### src/rtl/serial_adder_pkg.sv
// Shared types and helpers for the bit-serial adder/subtractor.
package serial_adder_pkg;

    typedef enum logic [1:0] {
        IDLE = 2'b00,
        RUN  = 2'b01,
        DONE = 2'b10
    } state_e;

    // Bit counter width: enough to count 0..width-1, never narrower than one bit.
    function automatic int counterWidth(input int width);
        if (width <= 2) begin
            return 1;
        end
        return $clog2(width);
    endfunction

endpackage

### src/rtl/serial_adder_if.sv
// Operation handshake and operand/result bus for the serial adder.
interface serial_adder_if #(
    parameter int WIDTH = 8
);
    logic             start;
    logic             sub;
    logic             cin;
    logic [WIDTH-1:0] a;
    logic [WIDTH-1:0] b;
    logic             busy;
    logic             done;
    logic [WIDTH-1:0] sum;
    logic             cout;
    logic             ovf;

    modport master (
        output start, sub, cin, a, b,
        input  busy, done, sum, cout, ovf
    );

    modport slave (
        input  start, sub, cin, a, b,
        output busy, done, sum, cout, ovf
    );
endinterface

### src/rtl/serial_adder_fa_cell.sv
// One-bit combinational full adder; the only arithmetic element of the serial adder.
module fa_cell (
    input  logic a,
    input  logic b,
    input  logic ci,
    output logic s,
    output logic co
);
    assign s  = a ^ b ^ ci;
    assign co = (a & b) | (a & ci) | (b & ci);
endmodule

### src/rtl/serial_adder.sv
// Bit-serial adder/subtractor: one full-adder cell and a carry flip-flop process
// the operands LSB-first, one bit per clock, framed by a start/busy/done handshake.
module serial_adder
    import serial_adder_pkg::*;
#(
    parameter int WIDTH = 8
) (
    input  logic           clk,
    input  logic           rst_n,
    serial_adder_if.slave  bus
);
    localparam int             CNT_W    = counterWidth(WIDTH);
    localparam logic [CNT_W-1:0] LAST_BIT = CNT_W'(WIDTH - 1);

    state_e state_q, state_d;

    logic [WIDTH-1:0] aShift_q, aShift_d;
    logic [WIDTH-1:0] bShift_q, bShift_d;
    logic [WIDTH-1:0] res_q,    res_d;
    logic [WIDTH-1:0] sum_q,    sum_d;
    logic [CNT_W-1:0] bitCnt_q, bitCnt_d;
    logic             carry_q,  carry_d;
    logic             cout_q,   cout_d;
    logic             ovf_q,    ovf_d;

    logic cellS;
    logic cellCo;
    logic lastBit;
    logic accept;
    logic msbCarryIn;
    logic busy;
    logic done;

    // A new operation may only be taken while no bits are in flight.
    assign accept     = bus.start && ((state_q == IDLE) || (state_q == DONE));
    assign lastBit    = (state_q == RUN) && (bitCnt_q == LAST_BIT);
    // On the final bit the carry FF still holds the carry into the MSB.
    assign msbCarryIn = carry_q;

    fa_cell u_fa_cell (
        .a  (aShift_q[0]),
        .b  (bShift_q[0]),
        .ci (carry_q),
        .s  (cellS),
        .co (cellCo)
    );

    // State register.
    always_ff @(posedge clk or negedge rst_n) begin
        if (!rst_n) begin
            state_q <= IDLE;
        end else begin
            state_q <= state_d;
        end
    end

    // Next-state logic: RUN for WIDTH cycles, one DONE cycle, restart allowed from DONE.
    always_comb begin
        state_d = state_q;
        case (state_q)
            IDLE:    state_d = bus.start ? RUN : IDLE;
            RUN:     state_d = (bitCnt_q == LAST_BIT) ? DONE : RUN;
            DONE:    state_d = bus.start ? RUN : IDLE;
            default: state_d = IDLE;
        endcase
    end

    // Output decode of the registered state; start has no path to busy/done.
    always_comb begin
        busy = 1'b0;
        done = 1'b0;
        case (state_q)
            RUN:     busy = 1'b1;
            DONE:    done = 1'b1;
            default: ;
        endcase
    end

    // Datapath next values: load on accept, shift one bit per RUN cycle, publish on the last bit.
    always_comb begin
        aShift_d = aShift_q;
        bShift_d = bShift_q;
        res_d    = res_q;
        sum_d    = sum_q;
        bitCnt_d = bitCnt_q;
        carry_d  = carry_q;
        cout_d   = cout_q;
        ovf_d    = ovf_q;
        if (accept) begin
            aShift_d = bus.a;
            bShift_d = bus.sub ? ~bus.b : bus.b;
            carry_d  = bus.sub ? ~bus.cin : bus.cin;
            bitCnt_d = '0;
        end else if (state_q == RUN) begin
            aShift_d = aShift_q >> 1;
            bShift_d = bShift_q >> 1;
            res_d    = {cellS, res_q[WIDTH-1:1]};
            carry_d  = cellCo;
            bitCnt_d = bitCnt_q + CNT_W'(1);
            if (lastBit) begin
                sum_d  = {cellS, res_q[WIDTH-1:1]};
                cout_d = cellCo;
                ovf_d  = cellCo ^ msbCarryIn;
            end
        end
    end

    // Datapath registers, all cleared by reset so an aborted operation leaves no trace.
    always_ff @(posedge clk or negedge rst_n) begin
        if (!rst_n) begin
            aShift_q <= '0;
            bShift_q <= '0;
            res_q    <= '0;
            sum_q    <= '0;
            bitCnt_q <= '0;
            carry_q  <= 1'b0;
            cout_q   <= 1'b0;
            ovf_q    <= 1'b0;
        end else begin
            aShift_q <= aShift_d;
            bShift_q <= bShift_d;
            res_q    <= res_d;
            sum_q    <= sum_d;
            bitCnt_q <= bitCnt_d;
            carry_q  <= carry_d;
            cout_q   <= cout_d;
            ovf_q    <= ovf_d;
        end
    end

    assign bus.busy = busy;
    assign bus.done = done;
    assign bus.sum  = sum_q;
    assign bus.cout = cout_q;
    assign bus.ovf  = ovf_q;

endmodule

### src/flat_wrapper.sv
// flat-port wrapper written by rule: the top's interface ports become plain ports
module serial_adder_flat import serial_adder_pkg::*;
#(
    parameter int WIDTH = 8
)
  (clk, rst_n, bus_start, bus_sub, bus_cin, bus_a, bus_b, bus_busy, bus_done, bus_sum, bus_cout, bus_ovf);
  serial_adder_if #(.WIDTH(WIDTH)) bus_i ();
  input  logic clk;
  input  logic rst_n;
  input wire logic [$bits(bus_i.start)-1:0] bus_start;
  input wire logic [$bits(bus_i.sub)-1:0] bus_sub;
  input wire logic [$bits(bus_i.cin)-1:0] bus_cin;
  input wire logic [$bits(bus_i.a)-1:0] bus_a;
  input wire logic [$bits(bus_i.b)-1:0] bus_b;
  output wire logic [$bits(bus_i.busy)-1:0] bus_busy;
  output wire logic [$bits(bus_i.done)-1:0] bus_done;
  output wire logic [$bits(bus_i.sum)-1:0] bus_sum;
  output wire logic [$bits(bus_i.cout)-1:0] bus_cout;
  output wire logic [$bits(bus_i.ovf)-1:0] bus_ovf;
  assign bus_i.start = bus_start;
  assign bus_i.sub = bus_sub;
  assign bus_i.cin = bus_cin;
  assign bus_i.a = bus_a;
  assign bus_i.b = bus_b;
  assign bus_busy = bus_i.busy;
  assign bus_done = bus_i.done;
  assign bus_sum = bus_i.sum;
  assign bus_cout = bus_i.cout;
  assign bus_ovf = bus_i.ovf;
  serial_adder #(.WIDTH(WIDTH)) u_core (.clk(clk), .rst_n(rst_n), .bus(bus_i));
endmodule
### config.mk
export PLATFORM = asap7
export DESIGN_NAME = serial_adder_flat
export DESIGN_NICKNAME = d
export VERILOG_FILES = /design/src/rtl/serial_adder_pkg.sv /design/src/rtl/serial_adder_if.sv /design/src/rtl/serial_adder_fa_cell.sv /design/src/rtl/serial_adder.sv /design/src/flat_wrapper.sv
export SDC_FILE = /design/constraint.sdc
export NUM_CORES = 1
export LEC_CHECK = 0
export BUFFER_PORTS_ARGS = -buffer_cell BUFx2_ASAP7_75t_R
export CELL_PAD_IN_SITES_DETAIL_PLACEMENT = 0
export CELL_PAD_IN_SITES_GLOBAL_PLACEMENT = 1
export CORE_ASPECT_RATIO = 1.25
export CORE_MARGIN = 2
export CORE_UTILIZATION = 47
export CORNER = TC
export DETAILED_ROUTE_END_ITERATION = 6
export PLACE_DENSITY = 0.9
export SLEW_MARGIN = 10
export SYNTH_ARGS = -nofsm -noshare
export SYNTH_HDL_FRONTEND = slang
export SYNTH_SLANG_ARGS = --single-unit
### constraint.sdc
# times in ps, capacitances in fF
create_clock -name clk -period 250 [get_ports clk]
set_input_delay 0 -clock clk [delete_from_list [all_inputs] [get_ports clk]]
set_output_delay 0 -clock clk [all_outputs]
set_load 0.5 [all_outputs]
### asap7_excerpts/config.mk
# Some lines of asap7/config.mk
# A value set with ?= is a default, which the design's own settings replace.
export DONT_USE_CELLS          = *x1p*_ASAP7* *xp*_ASAP7*
export DONT_USE_CELLS          += SDF* ICG*
export IO_PLACER_H             ?= M4
export IO_PLACER_V             ?= M5
export MIN_ROUTING_LAYER       ?= M2
export MIN_CLK_ROUTING_LAYER   ?= M4
export MAX_ROUTING_LAYER       ?= M7
### asap7_excerpts/tech.lef
# Some lines of asap7/lef/asap7_tech_1x_201209.lef
LAYER M2
  TYPE ROUTING ;
  DIRECTION HORIZONTAL ;
  WIDTH 0.018 ;
  PITCH 0.045 0.036 ;
END M2
LAYER M3
  TYPE ROUTING ;
  DIRECTION VERTICAL ;
  PITCH 0.036 ;
  WIDTH 0.018 ;
END M3
LAYER M4
  TYPE ROUTING ;
  DIRECTION HORIZONTAL ;
  PITCH 0.048 ;
  WIDTH 0.024 ;
END M4
LAYER M5
  TYPE ROUTING ;
  DIRECTION VERTICAL ;
  PITCH 0.048 ;
  WIDTH 0.024 ;
END M5
LAYER M6
  TYPE ROUTING ;
  DIRECTION HORIZONTAL ;
  PITCH 0.064 ;
  WIDTH 0.032 ;
END M6
LAYER M7
  TYPE ROUTING ;
  DIRECTION VERTICAL ;
  PITCH 0.064 ;
  WIDTH 0.032 ;
  TYPE ROUTING ;
  DIRECTION VERTICAL ;
END M7
# Some lines of asap7/lef/asap7sc7p5t_28_R_1x_220121a.lef
SITE asap7sc7p5t
  CLASS CORE ;
  SIZE 0.054 BY 0.270 ;
END asap7sc7p5t
### asap7_excerpts/setRC.tcl
# Some lines of asap7/setRC.tcl
# kohm/um and fF/um, for estimates until the routed wires are extracted.
set_layer_rc -layer M2 -resistance 4.62311E-02 -capacitance 1.84542E-01
set_layer_rc -layer M3 -resistance 3.63251E-02 -capacitance 1.53955E-01
set_layer_rc -layer M4 -resistance 2.03083E-02 -capacitance 1.89434E-01
set_layer_rc -layer M5 -resistance 1.93005E-02 -capacitance 1.71593E-01
set_layer_rc -layer M6 -resistance 1.18619E-02 -capacitance 1.76146E-01
set_layer_rc -layer M7 -resistance 1.25311E-02 -capacitance 1.47030E-01
set_wire_rc -signal -resistance 3.23151E-02 -capacitance 1.73323E-01
set_wire_rc -clock -resistance 5.13971E-02 -capacitance 1.44549E-01
### asap7_excerpts/cells.lib
/* Parts of the Liberty data used for synthesis and timing (excerpt, values as in the source).
   Cells: for some kinds of gate, the type with the most instances after synthesis of the first run.
   Some cells of the worst setup path after layout of the first run are included. Delay tables are
   given for some arcs of that path. Further tables are examples, with their first few index points
   only. Units and nominal conditions, the same in each file, are given once. Other cells,
   attributes and tables are omitted. */
/* asap7/lib/NLDM/asap7sc7p5t_AO_RVT_TT_nldm_211120.lib.gz */
library (asap7sc7p5t_AO_RVT_TT_nldm_211120) {
  delay_model : table_lookup;
  capacitive_load_unit (1,ff);
  leakage_power_unit : "1pW";
  time_unit : "1ps";
  voltage_unit : "1V";
  nom_temperature : 25;
  nom_voltage : 0.7;
  operating_conditions (PVT_0P7V_25C) {
    process : 1;
    temperature : 25;
    voltage : 0.7;
  }
  power_lut_template (power_template_7x7_x1) {
    variable_1 : input_transition_time;
    variable_2 : total_output_net_capacitance;
  }
  cell (AOI21x1_ASAP7_75t_R) {
    area : 0.11664;
    leakage_power () {
      value : 126.959;
    }
    pin (Y) {
      direction : output;
      function : "(!A1 * !B) + (!A2 * !B)";
      internal_power () {
        related_pin : "B";
        when : "(!A1 * !A2)";
        rise_power (power_template_7x7_x1) {
          index_1 ("5, 10, 20");
          index_2 ("0.36, 0.72");
          values ( \
            "0.253657, 0.257604", \
            "0.247912, 0.252821", \
            "0.24765, 0.247589" \
          );
        }
      }
    }
    pin (A1) {
      direction : input;
      capacitance : 1.11252;
      rise_capacitance : 1.09883;
      fall_capacitance : 1.11252;
    }
    pin (A2) {
      direction : input;
      capacitance : 0.963289;
      rise_capacitance : 0.963289;
      fall_capacitance : 0.962465;
    }
    pin (B) {
      direction : input;
      capacitance : 1.13437;
      rise_capacitance : 1.13437;
      fall_capacitance : 1.1324;
    }
  }
}
/* asap7/lib/NLDM/asap7sc7p5t_INVBUF_RVT_TT_nldm_220122.lib.gz */
library (asap7sc7p5t_INVBUF_RVT_TT_nldm_211120) {
  lu_table_template (delay_template_7x7_x1) {
    variable_1 : input_net_transition;
    variable_2 : total_output_net_capacitance;
  }
  cell (BUFx2_ASAP7_75t_R) {
    area : 0.0729;
    pin (Y) {
      direction : output;
      function : "A";
      timing () {
        related_pin : "A";
        timing_sense : positive_unate;
        timing_type : combinational;
        cell_fall (delay_template_7x7_x1) {
          index_1 ("5, 10, 20, 40, 80, 160, 320");
          index_2 ("1.44, 2.88, 5.76, 11.52, 23.04, 46.08, 92.16");
          values ( \
            "18.469, 21.5177, 26.7805, 36.4587, 55.2937, 92.8053, 167.651", \
            "20.1543, 23.2247, 28.4881, 38.1668, 57.0363, 94.5265, 169.396", \
            "23.8343, 26.8191, 32.0155, 41.7962, 60.6564, 98.2173, 173.081", \
            "30.2713, 33.4216, 38.7057, 48.4234, 67.1997, 104.667, 179.54", \
            "39.1506, 42.5447, 48.1008, 57.9234, 76.8625, 114.324, 189.127", \
            "51.4428, 55.2048, 61.1634, 71.2342, 90.1515, 127.804, 202.553", \
            "67.8243, 72.1925, 78.8022, 89.4095, 108.375, 145.638, 220.33" \
          );
        }
      }
    }
    pin (A) {
      direction : input;
      capacitance : 0.534279;
      rise_capacitance : 0.534279;
      fall_capacitance : 0.53423;
    }
  }
  cell (INVx1_ASAP7_75t_R) {
    area : 0.04374;
    leakage_power () {
      value : 51.1588;
    }
    pin (Y) {
      direction : output;
      function : "!A";
    }
    pin (A) {
      direction : input;
      capacitance : 0.619928;
      rise_capacitance : 0.619928;
      fall_capacitance : 0.619647;
    }
  }
}
/* asap7/lib/NLDM/asap7sc7p5t_SEQ_RVT_TT_nldm_220123.lib */
library (asap7sc7p5t_SEQ_RVT_TT_nldm_220123) {
  power_lut_template (passive_power_template_7x1) {
    variable_1 : input_transition_time;
  }
  cell (DFFASRHQNx1_ASAP7_75t_R) {
    area : 0.37908;
    leakage_power () {
      value : 288.555;
    }
    pin (QN) {
      direction : output;
      function : "IQN";
    }
    pin (CLK) {
      direction : input;
      capacitance : 0.462899;
      rise_capacitance : 0.462899;
      fall_capacitance : 0.461096;
      internal_power () {
        when : "(!D * !RESETN * !SETN * !QN)";
        rise_power (passive_power_template_7x1) {
          index_1 ("5, 10");
          values ( \
            "0.267014, 0.264108" \
          );
        }
      }
    }
    pin (D) {
      direction : input;
      capacitance : 0.561679;
      rise_capacitance : 0.561679;
      fall_capacitance : 0.558755;
    }
    pin (RESETN) {
      direction : input;
      capacitance : 0.73979;
      rise_capacitance : 0.73979;
      fall_capacitance : 0.737324;
    }
    pin (SETN) {
      direction : input;
      capacitance : 1.07945;
      rise_capacitance : 1.07724;
      fall_capacitance : 1.07945;
    }
    ff (IQN,IQNN) {
      clear : "!SETN";
      clocked_on : "CLK";
      next_state : "!D";
      preset : "!RESETN";
    }
  }
}
/* asap7/lib/NLDM/asap7sc7p5t_SIMPLE_RVT_TT_nldm_211120.lib.gz */
library (asap7sc7p5t_SIMPLE_RVT_TT_nldm_211120) {
  lu_table_template (delay_template_7x7_x1) {
    variable_1 : input_net_transition;
    variable_2 : total_output_net_capacitance;
  }
  cell (AND3x1_ASAP7_75t_R) {
    area : 0.08748;
    leakage_power () {
      value : 100.76;
    }
    pin (Y) {
      direction : output;
      function : "(A * B * C)";
    }
    pin (A) {
      direction : input;
      capacitance : 0.589755;
      rise_capacitance : 0.589102;
      fall_capacitance : 0.589755;
    }
    pin (B) {
      direction : input;
      capacitance : 0.553015;
      rise_capacitance : 0.553015;
      fall_capacitance : 0.541101;
    }
    pin (C) {
      direction : input;
      capacitance : 0.55229;
      rise_capacitance : 0.55229;
      fall_capacitance : 0.539277;
    }
  }
  cell (NOR2x1_ASAP7_75t_R) {
    area : 0.08748;
    pin (Y) {
      direction : output;
      function : "(!A * !B)";
      timing () {
        related_pin : "B";
        timing_sense : negative_unate;
        timing_type : combinational;
        cell_fall (delay_template_7x7_x1) {
          index_1 ("5, 10, 20, 40, 80, 160, 320");
          index_2 ("0.72, 1.44, 2.88, 5.76, 11.52, 23.04, 46.08");
          values ( \
            "7.43746, 9.9339, 14.7059, 24.0768, 42.7838, 80.1094, 154.764", \
            "9.06089, 11.5417, 16.4448, 25.7787, 44.5342, 81.8424, 156.466", \
            "11.6821, 14.8341, 19.867, 29.299, 48.0189, 85.2409, 159.968", \
            "15.2783, 19.5744, 26.2043, 36.3938, 55.0684, 92.5107, 166.811", \
            "20.1884, 25.9605, 35.1044, 48.7026, 69.7167, 107.044, 181.205", \
            "26.9752, 34.8514, 47.2917, 66.0905, 94.0984, 135.964, 210.14", \
            "36.3657, 47.0843, 63.6853, 89.4632, 127.108, 184.665, 268.804" \
          );
        }
      }
    }
    pin (A) {
      direction : input;
      capacitance : 1.00136;
      rise_capacitance : 0.963743;
      fall_capacitance : 1.00136;
    }
    pin (B) {
      direction : input;
      capacitance : 1.01718;
      rise_capacitance : 1.01718;
      fall_capacitance : 1.01471;
    }
  }
}
Word level (Yosys, flattened, before mapping)
Cells that the tools add are included.

Add/sub/neg operators: 1. Eq/ne operators: 3. Muxes and demuxes: 15. Bitwise operators: 11. Reductions and logical operators: 8.

Operators by type and width (count): two-way mux 8 bit (5); NOT 8 bit (1); two-way mux 1 bit (6); two-way mux 3 bit (2); case mux 2 bit (2 select lines) (1); adder 3 x 1 -> 3 bit, second input constant (1); bitwise AND 1 bit (3); equality test 3 bit, second input constant (1); AND reduction 3 bit (1); XOR 1 bit (3); equality test 2 x 1 -> 1 bit, second input constant (1); equality test 2 bit, second input constant (1); logical AND 1 bit (2); zero test 2 bit (1); two-way mux 2 bit (1); NOT 1 bit (2); bitwise OR 1 bit (2); AND reduction 2 bit (1); nonzero test 2 bit (1); OR reduction 2 bit (1); logical OR 1 bit (1).

Register bits: 40. Input port bits: 21. Output and inout bits: 12. Logic and storage cells: 47.

Logic depth before layout (Yosys ltp)
Gate-level depths: netlist of the first run.

Depth after elaboration: 5. Gate-level depth with buffers: 5. Gate-level depth less buffers: 5.

Hierarchy
Synthesis of the first run repeated with hierarchy kept, for this count alone.

Cells, all modules: 212. Area total of the unflattened synthesis: 32.513 um^2.

Modules (own cells, without submodules): serial_adder (instances 1, cells an instance 209, area an instance 32.163 um^2, sequential area each 14.784 um^2); fa_cell (instances 1, cells an instance 3, area an instance 0.350 um^2, sequential area each 0.000 um^2).

Least setup slack after synthesis of the first run
OpenSTA, ideal clock, no wires.

Path type: flip-flop to flip-flop. Start: register u_core.state_q[0]. End: register u_core.cout_q (netlist: u_core.bus.cout). Library setup time: 23.5 ps. Arrival: 189.9 ps. Required time: 226.5 ps. Setup slack: 36.6 ps. Stages on the path, launching flop included: 5. Path buffers: 2. Period minus slack after synthesis: 213.4 ps. Cells stage by stage: DFFASRHQNx1 -> BUFx3 -> OR5x1 -> BUFx6f -> AOI21x1.

Cells in the longest elaborated chain, start to end: 5. Elaborated cells between the ends (all ways): 8. Classes of those cells: eq/ne (2); bitwise (1); reduce/logical (5).

RTL lines: start, declared (line serial_adder.sv:15) `state_e state_q, state_d;`; start signal, assigned (line serial_adder.sv:53) `state_q <= state_d;`; equality test 2 bit / zero test 2 bit (equally long branches) (line serial_adder.sv:35) `assign accept = bus.start && ((state_q == IDLE) || (state_q == DONE));`; logical OR 1 bit (line serial_adder.sv:35); logical AND 1 bit (line serial_adder.sv:35); NOT 1 bit (no line); AND reduction 3 bit (no line) *; end signal, assigned (line serial_adder.sv:126) `cout_q <= cout_d;`; end, declared (line serial_adder.sv:23) `logic cout_q, cout_d;`.

Every way passes the cells marked *; elsewhere a longest branch is shown, timed or not. A chain may end at the register's enable or synchronous reset.

Worst setup path after layout of the first run
Start: register u_core.state_q[0]. End: register u_core.aShift_q[1].

Cells in the longest elaborated chain, start to end: 4. Elaborated cells between the ends (all ways): 7. Classes of those cells: eq/ne (2); mux (1); reduce/logical (4).

RTL lines: equality test 2 bit / zero test 2 bit (equally long branches) (line serial_adder.sv:35); logical OR 1 bit (line serial_adder.sv:35); logical AND 1 bit (line serial_adder.sv:35); two-way mux 8 bit / nonzero test 2 bit (equally long branches); end signal, assigned (line serial_adder.sv:120) `aShift_q <= aShift_d;`; end, declared (line serial_adder.sv:17) `logic [WIDTH-1:0] aShift_q, aShift_d;`.

Several ways; a longest one is shown, not always the timed one.

Use of the excerpt's cells after synthesis of the first run
Cells by type: DFFASRHQNx1 (count 39, area of all instances 14.784 um^2); INVx1 (count 33, area of all instances 1.443 um^2); AOI21x1 (count 17, area of all instances 1.983 um^2); AND3x1 (count 15, area of all instances 1.312 um^2); NOR2x1 (count 10, area of all instances 0.875 um^2); BUFx2 (count 8, area of all instances 0.583 um^2); types not in the excerpt (23) (count 77, area of all instances 10.148 um^2); all cells (count 199, area of all instances 31.128 um^2).

Worst setup path after layout of the first run, arc by arc
With extracted wires. A load is pins plus wire; the timer also models wire resistance, so a delay can differ from the table's value at that load.

Path type: flip-flop to flip-flop. Launch clock arrival: 53.1 ps.

Arcs: DFFASRHQNx1 (pins CLK->QN, edge in and out rise->fall, input wire delay 0.0 ps, input slew 35.9 ps, output load 1.91 fF, arc delay 70.6 ps, output arrival 123.7 ps); BUFx6f (pins A->Y, edge in and out fall->fall, input wire delay 0.1 ps, input slew 31.7 ps, output load 16.03 fF, arc delay 30.7 ps, output arrival 154.6 ps); NAND2x1 (pins A->Y, edge in and out fall->rise, input wire delay 6.3 ps, input slew 32.4 ps, output load 2.11 fF, arc delay 25.8 ps, output arrival 186.6 ps); BUFx3 (pins A->Y, edge in and out rise->rise, input wire delay 0.2 ps, input slew 29.5 ps, output load 12.62 fF, arc delay 37.8 ps, output arrival 224.6 ps); NOR2x1 (pins B->Y, edge in and out rise->fall, input wire delay 1.5 ps, input slew 43.7 ps, output load 0.69 fF, arc delay 15.5 ps, output arrival 241.7 ps); BUFx2 (pins A->Y, edge in and out fall->fall, input wire delay 0.1 ps, input slew 15.3 ps, output load 1.01 fF, arc delay 21.2 ps, output arrival 262.9 ps); AOI221x1 (pins C->Y, edge in and out fall->rise, input wire delay 0.1 ps, input slew 8.2 ps, output load 0.68 fF, arc delay 13.1 ps, output arrival 276.1 ps).

Arrival: 276.2 ps. Required time: 284.8 ps. Setup slack: 8.6 ps.

==> flow_summary.json, run 1 <==
{
  "path_cells": "BUFx6f > NAND2x1 > BUFx3 > NOR2x1 > BUFx2 > AOI221x1",
  "fp.dieH_um": 13.1,
  "synth_flop_cell": "DFFASRHQNx1",
  "htreeDepth": 2,
  "drc": 0,
  "powerDensity_mw_per_mm2": 24800,
  "startpoint": "u_core.state_q[0]$_DFF_PN0_",
  "outcome": "finished, final reports clean",
  "dp_hpwl_um": 404,
  "synth_seq_cells": 39,
  "cts_buffers": 5,
  "syn2layout_area_growth_pct": 30.6,
  "p_leak_uw": 0.0257,
  "top_layer_used": "M5",
  "clock_latency_ps": 54,
  "place_area_sq_um": 36.6,
  "max_freq_mhz": 4140,
  "fin_tns_setup_ps": 0,
  "netlist_instances": 199,
  "grt_max_degree": 40,
  "dieArea_sq_um": 148,
  "cts_tree": "done",
  "setup_ws_ps": 8.59,
  "startpoint_type": "register",
  "wl_per_cell_um": 1.51,
  "synth.avg_cell_area_sq_um": 0.156,
  "synth_area_leader_cell": "DFFASRHQNx1",
  "grt_pass1_wl_um": 965,
  "drive_gt1_share_pct": 37.9,
  "setup_violations": 0,
  "rows": 33,
  "ys_top_cells_by_area": "DFFASRHQNx1 47%, AO31x2 8.2%, AOI21x1 6.4%",
  "overflow": 0,
  "critPathSlowestCell": "DFFASRHQNx1",
  "synth_most_common_cell": "DFFASRHQNx1",
  "yosysWarnings": 1,
  "chipWidth_um": 11.3,
  "antenna_cells": 0,
  "r2r_cells": 6,
  "reg2reg_from": "u_core.state_q[0]$_DFF_PN0_",
  "clockRootBuffer": "BUFx2",
  "ys_types": 29,
  "nNetsFinal": 335,
  "pre_cts_ws_ps": 31.8,
  "wl_m4_um": 59,
  "drtPass1Iterations": 2,
  "tightest_slew_ps": 176,
  "clk_path_buf_depth": 2,
  "initial_utilization_pct": 48.6,
  "final_area_sq_um": 40.7,
  "path_clk_slew_ps": 37,
  "cap_violations": 0,
  "place.gp.congestion": 0.505,
  "period_needed_ps": 241,
  "route.m3.wl_um": 292,
  "drt_iter0_markers": 92,
  "synth_area_sq_um": 31.1,
  "worstSetupEndpointType": "register",
  "synthTopCellsByCount": "39 x DFFASRHQNx1, 33 x INVx1, 17 x AOI21x1, 15 x AND3x1, 11 x AO31x2",
  "routed_wl_um": 574,
  "postCtsSetupBuffers": 0,
  "fin_crit_sh_pct": 96.6,
  "irDropWorstVdd_uv": 5430,
  "wl_m2_um": 197,
  "cp_data_arrival_time_ps": 276,
  "ant_nets": 0,
  "io_pins": 33,
  "synth_top_area_share_pct": 47.5,
  "core_sq_um": 64.0,
  "grt.total_usage_pct": 4.98,
  "synthArstFlopShare_pct": 100,
  "hold_viol": 0,
  "critical_path.max_stage_delay_ps": 71,
  "rsz0062_at_grt": "no",
  "synth_seq_area_share_pct": 47.5,
  "relSlewSlack_pct": 45.1,
  "port_buffers": 32,
  "worstSetupPathType": "reg -> reg",
  "vias": 2168,
  "grt_pass1_vias": 2166,
  "min_path_type": "in -> async",
  "skew_ps": 4.75,
  "path_max_fanout": 21,
  "drv_slew": 0,
  "clock-sinks": 39,
  "finalPower_uw": 1010,
  "crit_required_ps": 285,
  "vias_per_cell": 5.71
}
-- registers in the layout, indices dropped and copies added (netlist names) --
signal	flops
u_core.aShift_q	8
u_core.bShift_q	8
u_core.bitCnt_q	3
u_core.bus.cout	1
u_core.bus.ovf	1
u_core.bus.sum	8
u_core.carry_q	1
u_core.res_q	7
u_core.state_q	2
-- per-stage QoR --
step | utilization (%) | hold slack (ps) | std cells
after floorplan | - | -21.2 | 237
after global placement | 57.2 | 26.7 | 328
after detailed placement | 57.2 | 27.5 | 328
after CTS | 63.5 | 2.89 | 380
after global routing | 63.5 | 3.45 | 380
final | 63.5 | 0.668 | 380
-- final timing paths --
| check | to | slack [ps] |
|---|---|---|
| worst min register to register | u_core.bus.sum[0]$_DFFE_PN0P_ | 56 |
| min in group clk | u_core.bShift_q[6]$_DFFE_PN0P_ | 5 |
| worst max register to register | u_core.aShift_q[1]$_DFFE_PN0P_ | 9 |
| max in group asynchronous | u_core.aShift_q[7]$_DFFE_PN0P_ | 205 |
| worst min-delay path | u_core.res_q[3]$_DFFE_PN0P_ | 0.7 |
| worst max-delay path | u_core.aShift_q[1]$_DFFE_PN0P_ | 9 |
-- report_power, final --
part	total (uW)	switching [uW]	internal (uW)
clock network	113	61.0	52.1
registers	381	62.3	318
logic	513	252	262
total	1010	375	632
-- per-layer routing --
| metal | global-route usage (%) | vias up |
|---|---|---|
| M7 | 0 | - |
| M5 | 1.59 | 0 |
| M2 | 9.83 | 1186 |
| M4 | 2.20 | 19 |
| M6 | 0 | 0 |
| M3 | 10.6 | 106 |
| M1 | - | 857 |
-- layout by cell type (no fill, tap or decap), types with 9 or more instances in the layout --
cell type,instances
OR3x1,9
AO31x2,11
DFFASRHQNx1,39
AO21x1,9
XNOR2x2,9
AND3x1,15
AOI21x1,17
AND4x1,10
INVx1,33
BUFx2,81
NOR2x1,10
TIEHIx1,39
-- logic make-up (layout without fill, tap and decap cells) --
family                   count (synthesis)  count (layout)  synth area share, %
adder cells (fa/ha/maj)                  1               1                0.656
other                                    1              39                0.141
buffers and inverters                   49             126                 8.85
XOR/XNOR                                10              10                 5.15
AND/OR/NAND/NOR                         50              50                 15.0
flip-flops                              39              39                 47.5
AO/OA/AOI/OAI                           49              49                 22.7
-- critical path, delay by kind of cell (launching register included) --
family / cells / cell delay [ps]
and+or+nand+nor: 2 / 41
buffers and inverters: 3 / 90
DFF: 1 / 71
AOI/OAI and AO/OA: 1 / 13
-- layout make-up --
cell class,instances,area [sq um]
Fill cell,333,23.3
Sequential cell,39,14.8
Multi-Input combinational cell,110,13.5
Timing Repair Buffer,84,6.39
Tap cell,66,1.92
Tie cell,39,1.71
Inverter,34,1.50
Clock buffer,7,0.744
Clock inverter,1,0.0729
-- timing repair --
item,in CTS,in global routing
endpoints found under the hold margin,56,0
gates resized for setup,0,1
setup endpoints to repair,0,1
hold buffers,44,0
Note: power is estimated with default switching activity, not from simulation.
==> run 2: changes to the inputs <==
BUFFER_PORTS_ARGS = -buffer_cell BUFx4_ASAP7_75t_R   (was -buffer_cell BUFx2_ASAP7_75t_R)
GPL_ROUTABILITY_DRIVEN = 1   (was unset)
==> flow_summary.json, run 2 (same netlist as run 1, synthesis figures left out) <==
{
  "outcome": "finished, final reports clean",
  "cp_data_arrival_time_ps": 238,
  "critical_path.max_stage_delay_ps": 69,
  "reg2reg_slack_ps": 20,
  "nNetsFinal": 331,
  "io_pins": 33,
  "routed_wl_um": 583,
  "grt.total_usage_pct": 5.16,
  "core_sq_um": 64.0,
  "hold_viol": 0,
  "htreeDepth": 2,
  "drt_iter0_markers": 51,
  "m4_usage_pct": 1.85,
  "cts_buffers": 5,
  "fin_crit_sh_pct": 95.1,
  "worstSetupEndpointType": "output port",
  "dp_hpwl_um": 423,
  "drv_slew": 0,
  "rsz0062_at_grt": "no",
  "rows": 33,
  "path_delay_family": "buffers and inverters",
  "vias": 2158,
  "finalPower_uw": 1020,
  "place.gp.congestion": 0.506,
  "clk_path_buf_depth": 2,
  "fin_tns_setup_ps": 0,
  "final_cell_mix": "44 x BUFx2, 39 x DFFASRHQNx1, 39 x TIEHIx1",
  "overflow": 0,
  "clock-sinks": 39,
  "fillCellCount": 322,
  "drive_gt1_share_pct": 37.1,
  "fp.dieH_um": 13.1,
  "wl_per_cell_um": 1.55,
  "startpoint_type": "register",
  "grt_util_m2_pct": 10.5,
  "dieArea_sq_um": 148,
  "ant_nets": 0,
  "drc": 0,
  "final_common_cell": "BUFx2",
  "path_max_fanout": 29,
  "irDropWorstVdd_uv": 5710,
  "crit_required_ps": 250,
  "busiest_layer": "M3",
  "initial_utilization_pct": 48.6,
  "clock_latency_ps": 53,
  "period_needed_ps": 238,
  "grt_max_degree": 40,
  "grt_pass1_vias": 2145,
  "powerDensity_mw_per_mm2": 24800,
  "max_freq_mhz": 4210,
  "path_cells": "BUFx4f > NAND2x2 > INVx2 > BUFx4",
  "crit_buf_inv": 3,
  "syn2layout_area_growth_pct": 32.7,
  "grt_util_m3_pct": 10.8,
  "cap_violations": 0,
  "worstSetupPathType": "reg -> out",
  "grt_pass1_wl_um": 980,
  "port_buffers": 32,
  "setup_violations": 0,
  "drtPass1Iterations": 4,
  "min_path_type": "in -> reg",
  "antenna_cells": 0,
  "critPathSlowestCell": "DFFASRHQNx1",
  "skew_ps": 4.57,
  "cts_tree": "done",
  "relSlewSlack_pct": 46.4,
  "p_leak_uw": 0.0272,
  "path_clk_slew_ps": 37,
  "chipWidth_um": 11.3,
  "clockRootBuffer": "BUFx2",
  "tightest_slew_ps": 172,
  "vias_per_cell": 5.74
}
==> run 2: cell types whose count changed in the layout (fill, tap and decap cells not counted) <==
cell and change:
BUFx3 +1, BUFx2 -37, BUFx4 +32
==> run 2: per-stage QoR <==
stage	std cells	cell area, sq um	utilization [%]	hold WS (ps)	setup WS (ps)
floorplan	237	32.8	-	-21.2	36.6
global placement	329	37.6	58.8	22.6	37.8
detailed placement	329	37.6	58.8	22.0	33.4
CTS	375	41.2	64.4	1.14	7.31
global route	376	41.3	64.6	0.690	0.604
finish	376	41.3	64.6	1.92	12.2
==> run 2: final cells by class <==
class	count	area, sq um	area share [%]
flip-flops and latches	39	14.8	35.8
multi-input cells	110	13.5	32.8
repair buffers	80	7.04	17.0
well taps	66	1.92	4.66
tie cells	39	1.71	4.13
inverters	34	1.50	3.63
clock buffers	7	0.744	1.80
clock inverters	1	0.0729	0.176
==> run 2: path summary, 6_finish.rpt <==
kind                                        startpoint  cells past startpoint                        endpoint
max                        u_core.state_q[1]$_DFF_PN0_                      4                        bus_busy
min                                           bus_b[3]                      5  u_core.bShift_q[3]$_DFFE_PN0P_
max reg2reg                u_core.state_q[0]$_DFF_PN0_                      5  u_core.bShift_q[7]$_DFFE_PN0P_
min reg2reg                u_core.bus.cout$_DFFE_PN0P_                      1     u_core.bus.cout$_DFFE_PN0P_
max in group asynchronous                        rst_n                      3  u_core.aShift_q[7]$_DFFE_PN0P_
min in group asynchronous                        rst_n                      3   u_core.bus.sum[0]$_DFFE_PN0P_
==> run 2: per-layer routing <==
layer	vias to the layer above	routed length (um)
M2	1186	207
M1	850	-
M6	0	0
M5	0	27
M7	-	0
M3	103	296
M4	19	52
==> run 2: worst min-delay path: cells and delay by family <==
family	cells	cell delay [ps]
and+or+nand+nor	1	9
AOI/OAI and AO/OA	1	13
buffers and inverters	2	35
xor gates and xnor gates	1	22
==> run 2: repair_timing <==
action,4_1_cts,5_1_grt
setup buffers,0,0
endpoints found under the hold margin,56,1
hold buffers,38,1
resized for setup,0,2
setup endpoints to repair,0,1
==> run 2: report_power, final <==
part	internal [uW]	total [uW]	switching (uW)
Sequential	318	380	61.9
Clock	52.1	114	61.6
Combinational	277	530	253
Total	647	1020	376
==> run 3: changes to the inputs <==
CORE_ASPECT_RATIO = 0.7   (was 1.25)
==> flow_summary.json, run 3 (same netlist as run 1, synthesis figures left out) <==
{
  "outcome": "finished, final reports clean",
  "ant_nets": 0,
  "dieArea_sq_um": 148,
  "max_freq_mhz": 4210,
  "cap_violations": 0,
  "drtPass1Iterations": 2,
  "drive_gt1_share_pct": 37.9,
  "hold_viol": 0,
  "final_common_cell": "BUFx2",
  "r2r_cells": 5,
  "clk_path_buf_depth": 2,
  "grt_pass1_wl_mm": 1.00,
  "regArea_sq_um": 14.8,
  "min_path_type": "in -> reg",
  "io_pins": 33,
  "worstHoldPathCells": 4,
  "irDropWorstVdd_uv": 8580,
  "rows": 24,
  "cp_data_arrival_time_ps": 237,
  "worstSetupEndpointType": "output port",
  "grt.total_usage_pct": 5.21,
  "reg2reg_slack_ps": 17,
  "critPathCapture": "bus_busy",
  "wl_per_cell_um": 1.70,
  "fillCellCount": 332,
  "route.m3.wl_um": 271,
  "fin_crit_sh_pct": 95.0,
  "vias": 2258,
  "drt_iter0_markers": 52,
  "fp.dieH_um": 10.8,
  "path_max_fanout": 7,
  "powerDensity_mw_per_mm2": 24600,
  "wl_m2_um": 257,
  "clockRootBuffer": "BUFx2",
  "vias_per_cell": 6.24,
  "crit_required_ps": 250,
  "final_cell_mix": "48 x BUFx2, 39 x DFFASRHQNx1, 39 x TIEHIx1",
  "grt_max_degree": 40,
  "relSlewSlack_pct": 44.6,
  "fin_tns_setup_ps": 0,
  "path_clk_slew_ps": 35,
  "routed_wl_um": 614,
  "syn2layout_area_growth_pct": 31.2,
  "skew_ps": 5.71,
  "startpoint_type": "register",
  "period_needed_ps": 237,
  "reg2reg_from": "u_core.state_q[1]$_DFF_PN0_",
  "dp_hpwl_um": 437,
  "final_area_sq_um": 40.8,
  "place_area_sq_um": 37.1,
  "cts_tree": "done",
  "nNetsFinal": 335,
  "setup_violations": 0,
  "antenna_cells": 0,
  "drv_slew": 0,
  "p_leak_uw": 0.0271,
  "drc": 0,
  "tightest_slew_ps": 177,
  "initial_utilization_pct": 49.7,
  "overflow": 0,
  "final_util_pct": 65.2,
  "grt_pass1_vias": 2030,
  "worstSetupPathType": "reg -> out",
  "startpoint": "u_core.state_q[0]$_DFF_PN0_",
  "rsz0062_at_grt": "no",
  "place.gp.congestion": 0.546,
  "port_buffers": 32,
  "cts_buffers": 5,
  "setup_ws_ps": 12.5,
  "reg2reg_to": "u_core.bShift_q[7]$_DFFE_PN0P_",
  "finalPower_uw": 1000,
  "multi_input_area_sq_um": 13.5,
  "chipWidth_um": 13.7,
  "core_sq_um": 62.6,
  "pre_cts_ws_ps": 25.9,
  "clock_latency_ps": 55,
  "clock-sinks": 39,
  "postCtsSetupBuffers": 0,
  "wl_m4_um": 60,
  "htreeDepth": 2
}
[run 3: cell types whose count changed in the layout (fill, tap and decap cells not counted)]
cell	previous run	this run
INVx3	1	2
BUFx4f	1	0
BUFx8	1	0
BUFx3	6	8
BUFx10	1	0
BUFx2	44	48
[run 3: power breakdown]
| part | switching [uW] | internal [uW] | total (uW) |
|---|---|---|---|
| Sequential | 67.1 | 318 | 385 |
| Clock | 62.9 | 27.6 | 90.6 |
| Combinational | 250 | 279 | 528 |
| Total | 380 | 625 | 1000 |
[run 3: worst max-delay path: stages, from the launching register on]
cell	delay, ps
DFFASRHQNx1	76
INVx1	32
NAND2x2	26
INVx2	18
BUFx4	30
[run 3: cell type report]
class | instances | area share [%]
clock buffers | 6 | 1.07
clock inverters | 2 | 0.357
inverters | 34 | 3.68
multi-input cells | 110 | 33.2
flip-flops and latches | 39 | 36.2
well taps | 48 | 3.43
tie cells | 39 | 4.18
repair buffers | 84 | 17.9
[run 3: worst min path at each step]
stage | start | end | slack, ps
3_5_place_dp | rst_n | u_core.bus.sum[4]$_DFFE_PN0P_ | 22
4_1_cts | bus_sub | u_core.bShift_q[6]$_DFFE_PN0P_ | 0.02
2_1_floorplan | rst_n | u_core.aShift_q[0]$_DFFE_PN0P_ | -21
3_3_place_gp | rst_n | u_core.bus.sum[4]$_DFFE_PN0P_ | 22
6_report | bus_sub | u_core.bShift_q[6]$_DFFE_PN0P_ | 2
5_1_grt | bus_b[6] | u_core.bShift_q[6]$_DFFE_PN0P_ | 1
[run 3: routing by layer]
layer / share of wire (%) / vias up / GRT usage [%]
M5: 3.9 / 0 / 1.48
M2: 42 / 1241 / 12.7
M3: 44 / 136 / 9.35
M7: 0 / - / 0
M4: 9.8 / 24 / 1.85
M1: - / 857 / -
M6: 0 / 0 / 0
[run 3: stage by stage]
stage	hold slack, ps	cells
2_1_floorplan	-21.2	237
5_1_grt	1.04	362
6_report	1.51	362
4_1_cts	0.0189	361
3_3_place_gp	22.2	312
3_5_place_dp	22.2	312
[run 3: timing repair]
action                                 4_1_cts  5_1_grt
setup endpoints to repair                    1        1
pin swaps                                    0        0
hold buffers                                41        1
endpoints found under the hold margin       56        1
gates resized for setup                      1        2
